==> config.mk <==
export PLATFORM = ihp-sg13g2
export DESIGN_NAME = sa_output_drain
export DESIGN_NICKNAME = d
export VERILOG_FILES = /design/src/rtl/gemm_pkg.sv /design/src/rtl/sa_output_drain.sv
export SDC_FILE = /design/constraint.sdc
export NUM_CORES = 1
export LEC_CHECK = 0
export BUFFER_PORTS_ARGS = -buffer_cell sg13g2_buf_2
export CAP_MARGIN = 10
export CORE_MARGIN = 20
export CORE_UTILIZATION = 50
export CTS_CLUSTER_DIAMETER = 60
export DETAILED_ROUTE_END_ITERATION = 12
export PLACE_DENSITY = 0.79
export SLEW_MARGIN = 20
export SYNTH_ARGS = -nofsm -noshare
export SYNTH_HDL_FRONTEND = slang
export SYNTH_SLANG_ARGS = --single-unit
==> constraint.sdc <==
create_clock -name clk -period 1.73 [get_ports clk]
set_clock_uncertainty 0.1 [all_clocks]
set_input_delay 0.0865 -clock clk [delete_from_list [all_inputs] [get_ports clk]]
set_output_delay 0.0865 -clock clk [all_outputs]
set_load 0.05 [all_outputs]
==> src/rtl/gemm_pkg.sv <==
// Shared GEMM definitions: drain FSM state encoding and the requantize/saturate helper.
package gemm_pkg;

   typedef enum logic {
      ST_IDLE   = 1'b0,
      ST_STREAM = 1'b1
   } drain_state_e;

   // Working width for requantization. It holds any accumulator up to 64 bits
   // sign-extended, plus one bit of headroom for the rounding add.
   localparam int QW = 65;

   // Round-half-up arithmetic right shift by 'shift', then clamp to a signed
   // out_w-bit range. The caller sign-extends acc to QW bits; the result is
   // still QW bits wide and only its low out_w bits are meaningful.
   function automatic logic signed [QW-1:0] requant_sat(
      input logic signed [QW-1:0] acc,
      input int                   shift,
      input int                   out_w
   );
      logic signed [QW-1:0] rnd;
      logic signed [QW-1:0] t;
      logic signed [QW-1:0] hi;
      logic signed [QW-1:0] lo;
      rnd = (shift > 0) ? (QW'(1) << (shift - 1)) : '0;
      t   = (acc + rnd) >>> shift;
      hi  = (QW'(1) << (out_w - 1)) - QW'(1);
      lo  = ~hi;
      if (t > hi)      t = hi;
      else if (t < lo) t = lo;
      return t;
   endfunction

endpackage

==> src/rtl/sa_output_drain.sv <==
// Captures a finished systolic-array C matrix and streams it out one element
// per beat, in row-major order and requantized, under valid/ready flow control.
module sa_output_drain
   import gemm_pkg::*;
#(
   parameter int M         = 4,
   parameter int N         = 4,
   parameter int ACC_WIDTH = 32,
   parameter int OUT_WIDTH = 8,
   parameter int SHIFT     = 0,
   localparam int RW       = (M > 1) ? $clog2(M) : 1,
   localparam int CW       = (N > 1) ? $clog2(N) : 1
) (
   input  logic                     clk,
   input  logic                     reset_n,
   input  logic                     cap_valid,
   output logic                     cap_ready,
   input  logic [M*N*ACC_WIDTH-1:0] c_flat,
   output logic                     out_valid,
   input  logic                     out_ready,
   output logic [OUT_WIDTH-1:0]     out_data,
   output logic [RW-1:0]            out_row,
   output logic [CW-1:0]            out_col,
   output logic                     out_last,
   output logic                     busy
);

   localparam int LW = (M * N > 1) ? $clog2(M * N) : 1;

   drain_state_e                state_q, state_d;
   logic [RW-1:0]               row_q;
   logic [CW-1:0]               col_q;
   logic [LW-1:0]               lin_q;     // row_q*N + col_q, kept as its own counter for buffer indexing
   logic signed [ACC_WIDTH-1:0] mat_q [M*N];
   logic                        cap_fire;
   logic                        beat_fire;
   logic                        at_last;
   logic signed [OUT_WIDTH-1:0] q_elem;

   assign at_last   = (row_q == RW'(M - 1)) && (col_q == CW'(N - 1));
   assign cap_fire  = cap_valid && cap_ready;
   assign beat_fire = out_valid && out_ready;

   // Next-state and handshake outputs; capture is only possible in IDLE, so a
   // cap_valid seen while streaming (including on the last beat) is dropped.
   always_comb begin
      state_d   = state_q;
      cap_ready = 1'b0;
      out_valid = 1'b0;
      busy      = 1'b0;
      case (state_q)
         ST_IDLE: begin
            cap_ready = 1'b1;
            if (cap_valid) state_d = ST_STREAM;
         end
         ST_STREAM: begin
            out_valid = 1'b1;
            busy      = 1'b1;
            if (out_ready && at_last) state_d = ST_IDLE;
         end
         default: state_d = ST_IDLE;
      endcase
   end

   // State register; reset abandons any matrix in flight.
   always_ff @(posedge clk or negedge reset_n) begin
      if (!reset_n) state_q <= ST_IDLE;
      else          state_q <= state_d;
   end

   // Row/column walk: column fastest, everything back to zero after the last beat.
   always_ff @(posedge clk or negedge reset_n) begin
      if (!reset_n) begin
         row_q <= '0;
         col_q <= '0;
         lin_q <= '0;
      end else if (cap_fire || (beat_fire && at_last)) begin
         row_q <= '0;
         col_q <= '0;
         lin_q <= '0;
      end else if (beat_fire) begin
         lin_q <= lin_q + LW'(1);
         if (col_q == CW'(N - 1)) begin
            col_q <= '0;
            row_q <= row_q + RW'(1);
         end else begin
            col_q <= col_q + CW'(1);
         end
      end
   end

   // Matrix snapshot taken on the capture handshake; contents are don't-care until then.
   always_ff @(posedge clk) begin
      if (cap_fire) begin
         for (int i = 0; i < M * N; i++) mat_q[i] <= c_flat[i*ACC_WIDTH +: ACC_WIDTH];
      end
   end

   // Requantize the element under the cursor.
   always_comb begin
      q_elem = OUT_WIDTH'(requant_sat(QW'(mat_q[lin_q]), SHIFT, OUT_WIDTH));
   end

   // Data is forced to zero outside STREAM so that reset and idle read as 0.
   assign out_data = (state_q == ST_STREAM) ? q_elem : '0;
   assign out_row  = row_q;
   assign out_col  = col_q;
   assign out_last = (state_q == ST_STREAM) && at_last;

endmodule

After elaboration in Yosys (flattened, before gate mapping). Memories as Yosys holds them, arrays and structs flattened. Index checks and enable logic that the tools add are counted.

Add/sub/neg operators: 3. $lt $le $gt $ge: 2. Equal/unequal tests: 2. Muxes and demuxes: 18. Bitwise logic cells: 1. Reduce and logical (&&, ||, !) cells: 10.

Operators with widths (number): 32-bit by 8-bit > comparator with 1-bit output (second input constant) (1); 32-bit by 8-bit < comparator with 1-bit output (second input constant) (1); 8-bit two-way mux (3); 2-bit two-way mux (6); 4-bit two-way mux (2); 1-bit logical AND (6); 1-bit two-way mux (6); 2-bit by 1-bit adder with 2-bit output (second input constant) (2); 4-bit by 1-bit adder with 4-bit output (second input constant) (1); 2-bit equality test (second input constant) (2); 2-bit nonzero test (2); 1-bit one-hot mux with 2 select lines (1); 2-bit AND reduction (1); 1-bit logical OR (1); 1-bit inverter (1).

Register bits: 9. Memory bits (writable): 512. Bits of input ports: 516. Output and inout bits: 16. Memories: 1.

Memory list: mat_q (words 16, bits a word 32, read ports 1, clocked after memory_dff 0, wr ports 16, RTL line sa_output_drain.sv:34) `logic signed [ACC_WIDTH-1:0] mat_q [M*N];`.

Longest topological paths before layout.
Depth after elaboration: 6. Gate-level depth with buffers: 14.

Least setup slack after synthesis. No wires, ideal clock.

Path type: flip-flop to flip-flop. Start: reg state_q. End: reg lin_q[3]. Setup time: 0.127 ns. Arrival: 1.822 ns. Data required time: 1.503 ns. Path slack: -0.319 ns. Stages on the path, launching flop included: 9. Clock period less this slack: 2.049 ns. Cells stage by stage: dfrbpq_1 > buf_1 > inv_1 > nor3_1 > and2_1 > buf_1 > nand2b_1 > or3_1 > a21oi_1.

Elaborated cells on any way between the ends: 8. Those cells by class: mux (3); reduce/logical (5).

RTL lines: start: declaration (RTL line sa_output_drain.sv:30) `drain_state_e state_q, state_d;`; start signal: assignment (RTL line sa_output_drain.sv:68) `else state_q <= state_d;`; 1-bit two-way mux (*) (RTL line sa_output_drain.sv:51) `case (state_q)`; via cap_ready (RTL line sa_output_drain.sv:17) `output logic cap_ready,`; 1-bit logical AND (*) (RTL line sa_output_drain.sv:41) `assign cap_fire = cap_valid && cap_ready;`; 1-bit logical OR (*) (RTL line sa_output_drain.sv:77) `end else if (cap_fire || (beat_fire && at_last)) begin`; 4-bit two-way mux or 2-bit nonzero test (tied branches); end signal: assignment (RTL line sa_output_drain.sv:82) `lin_q <= lin_q + LW'(1);`; end: declaration (RTL line sa_output_drain.sv:33) `logic [LW-1:0] lin_q;`.

Mark *: on every way through the listed nets, which the timed path passes. The rest lies on a longest branch. A chain may end at the register's enable or synchronous reset.

Worst setup path after layout.
Start: reg lin_q[2]. End: out out_data[2].

Longest elaborated chain between the ends: 5. Elaborated cells on any way between the ends: 6. Those cells by class: order compare (2); mux (3); memory (1).

Ends and longest elaborated chain: memory read 16 x 32 bit (*); 32-bit by 8-bit < comparator with 1-bit output (RTL line gemm_pkg.sv:30) `else if (t < lo) t = lo;`; 8-bit two-way mux (RTL line gemm_pkg.sv:30); 8-bit two-way mux (*) (RTL line gemm_pkg.sv:29) `if (t > hi) t = hi;`; 8-bit two-way mux (*) (RTL line sa_output_drain.sv:105) `assign out_data = (state_q == ST_STREAM) ? q_elem : '0;`; end: declaration (RTL line sa_output_drain.sv:21) `output logic [OUT_WIDTH-1:0] out_data,`.

Mark *: on every way between the ends. The rest lies on a longest branch, timed or not.

==> results_dict.tcl <==
set metrics [dict create \
    n_tap_cell 0 \
    power.net_switching_mw 15.3 \
    antenna_found_initial 0 \
    area_of_all_sequential_standard_cells_um2 25500 \
    maximum_clock_rate_mhz 371 \
    grt_remaining_overflow 0 \
    violations "max-fanout violations, negative setup slack" \
    hpwl_um 95700 \
    final_hold_viol_count 0 \
    total_number_of_nets_in_the_final_design 4263 \
    post_route_cells_drive_above_1_share_pct 21.7 \
    final_critical_path_setup_slack_ns -0.962 \
    reg2reg_from "state_q" \
    globalRouteTotalUtil_pct 17.0 \
    postSynthRegisterBits 521 \
    kind_of_capture_point_of_the_worst_setup_path "output port" \
    internal_power_mw 42.9 \
    antenna-diode-count 0 \
    areaGrowthSynthToFinish_pct 55.5 \
    cp-start-kind "flop" \
    setup_viol 9 \
    synth_top_cell_area_share_pct 57.4 \
    worst_ep_arrival_time_ns 2.51 \
    route.detailed.vias_per_inst 6.15 \
    multi_input_area_um2 17100 \
    postPlaceCellArea_um2 55300 \
    netlist_top_cells_area "dfrbpq_1 (57%), mux2_1 (23%), mux4_1 (5.1%)" \
    drv_fanout 1 \
    r2r-end "mat_q[3][3]" \
    cap_viol_max_count 0 \
    rows 78 \
    pwr-share-comb_pct 31.9 \
    first_global_vias 23521 \
    clock_tree.root_cell "buf_16" \
    maxSlewViolCount 0 \
    core-area_um2 87900 \
    synth.yosys.warnings 1 \
    clock_buffers_created_by_tritoncts 89 \
    clock_latency_ns 0.32 \
    fp.dieH_um 338 \
    drt-total-wl_um 154000 \
    post-route-period-util_pct 156 \
    finalInstanceArea_um2 69200 \
    worstPathMaxFanout 7 \
    cts.sink_count 521 \
    switching_share_pct 26.3 \
    clkTransAtPathRegs_ns 0.03 \
    detail-route-antenna-nets 0 \
    max-clock-path-buffers 3 \
    die-area_um2 114000 \
    syn_inst 1796 \
    critical_path_class "reg -> out" \
    synth_cell_types 37 \
    ir_drop_mv 19.9 \
    drt-pass1-iter-count 5 \
    seq_power_share_pct 46.1 \
    power.share.clock_pct 22.0 \
    synth-main-ff-cell "dfrbpq_1" \
    ports 532 \
    placement.io_buffers 531 \
    worst-slew-pin-transition_ns 0.357 \
    worst-r2r-cell-count 6 \
    synth_sequential_area_ratio_pct 57.4 \
    syn-mean-instance-area_um2 24.8 \
    reg2reg_slack_ns 0.12 \
    routed-via-count 23196 \
    grt_max_degree 17 \
    routedWlPerCell_um 40.8 \
    drc 0 \
    grt_pass1_wl_um 212000 \
    pwr_density_cell_nw_per_um2 842 \
    grt_setup_unrepaired "true" \
    post_synth_instance_area_um2 44500 \
    power_leakage_nw 1940 \
    period_needed_ns 2.69 \
    post_layout_nonfiller_instances 3772 \
    placed_cells 3114 \
    layout.cells.most_common_list "buf_2 (582), mux2_1 (573), dfrbpq_1 (520), dlygate4sd3_1 (516), tiehi (512)" \
    gpl.final_weighted_congestion 0.579 \
    relSlewSlack_pct 85.8 \
    tritoncts "built" \
    drtIter0Drc 2328 \
    crit_required_ns 1.54 \
    die_w_um 338 \
    mostFrequentLayoutCell "buf_2" \
    initial_utilization_pct 50.6 \
    layout.filler_cells 2889 \
    h-tree-depth 4 \
    min-delay-path-class "in -> async" \
    run_status "finished with violations" \
    synth_largest_area_cell "dfrbpq_1" \
]
layer usage:
metal	vias up	wire, um	GRT usage (%)
Metal2	11342	78700	43.7
Metal3	1417	57300	22.5
Metal4	18	17800	4.57
Metal1	10419	-	-
Metal5	-	29	0
registers in the layout, summed over array words and instances (netlist names):
name / flops
mat_q: 512
out_row: 2
out_col: 2
state_q: 1
lin_q: 4
repair_timing:
action,CTS,global route
setup endpoints to repair,8,8
setup buffers,14,14
endpoints found under the hold margin,518,0
resized for setup,56,17
pin swaps,20,20
hold buffers,516,0
cells in the mapped netlist (2+ instances only):
library cell / count
buf_4: 15
and2_1: 22
nand2_1: 43
a21oi_1: 46
nor4_2: 2
dfrbpq_1: 521
nand3b_1: 11
a221oi_1: 19
a21o_1: 2
buf_8: 22
nor3_1: 8
o21ai_1: 118
nand4_1: 6
buf_2: 21
mux4_1: 59
a22oi_1: 34
inv_1: 38
or3_1: 3
buf_16: 6
nand2b_1: 25
nand3_1: 20
nor2b_1: 9
nand2_2: 2
nor2_2: 3
nor2_1: 64
or2_1: 6
a21oi_2: 6
mux2_1: 574
buf_1: 75
nor4_1: 7
inv_2: 3
critical path, stage by stage (launching register included):
cell      delay, ns
dfrbpq_2       0.25
buf_16         0.11
buf_1          0.08
buf_8          0.09
buf_1          0.08
buf_8          0.09
mux4_1         0.23
a21oi_1        0.11
o21ai_1        0.27
nand4_1        0.20
buf_2          0.12
buf_1          0.08
nor4_1         0.18
nand3b_1       0.13
buf_4          0.15
power groups by stage:
stage	sequential (mW)	clock, mW	combinational, mW
6_report	26.8	12.8	18.6
5_1_grt	27.1	13.2	19.6
4_1_cts	26.4	12.6	17.3
3_5_place_dp	26.5	0	15.6
3_3_place_gp	26.3	0	15.3
2_1_floorplan	25.6	0	10.7
cell type report:
class	instances	area share (%)
Inverter	41	0.336
Clock buffer	104	6.69
Timing Repair Buffer	1488	25.9
Sequential cell	521	36.9
Clock inverter	12	0.123
Tie cell	512	5.37
Multi-Input combinational cell	1094	24.7
how the worst max path moves through the flow:
| stage | startpoint | end | slack [ns] | depth (start not counted) |
|---|---|---|---|---|
| 6_report | lin_q[2] | out_data[2] | -0.96 | 14 |
| 3_5_place_dp | lin_q[0] | out_data[3] | -0.60 | 9 |
| 4_1_cts | lin_q[2] | out_data[5] | -0.85 | 13 |
| 5_1_grt | lin_q[2] | out_data[2] | -1.15 | 14 |
| 3_3_place_gp | lin_q[0] | out_data[3] | -0.61 | 9 |
| 2_1_floorplan | lin_q[2] | out_data[2] | -0.07 | 10 |
kinds of logic (layout without fill, tap and decap cells):
group                  Yosys count  count (layout)  synth area share [%]
multiplexers                   633             633                  28.5
AND/OR/NAND/NOR                234             234                  4.61
flip-flops                     521             521                  57.4
buffers and inverters          180            1645                  4.43
AO/OA/AOI/OAI                  225             225                  5.05
XOR/XNOR                         2               2                0.0652
other                            1             512                0.0163
through the flow:
stage               power (mW)  setup slack [ns]  hold WS (ns)  setup TNS [ns]  util, %
floorplan                 36.3           -0.0698        0.0821          -0.337        -
global placement          41.6            -0.606         0.153           -4.01     63.0
detailed placement        42.1            -0.602         0.152           -4.11     63.0
CTS                       56.3            -0.848         0.153           -6.25     78.4
global route              60.0             -1.15         0.153           -8.13     78.7
finish                    58.2            -0.962         0.200           -6.59     78.7
Note: power is estimated with default switching activity, not from simulation.
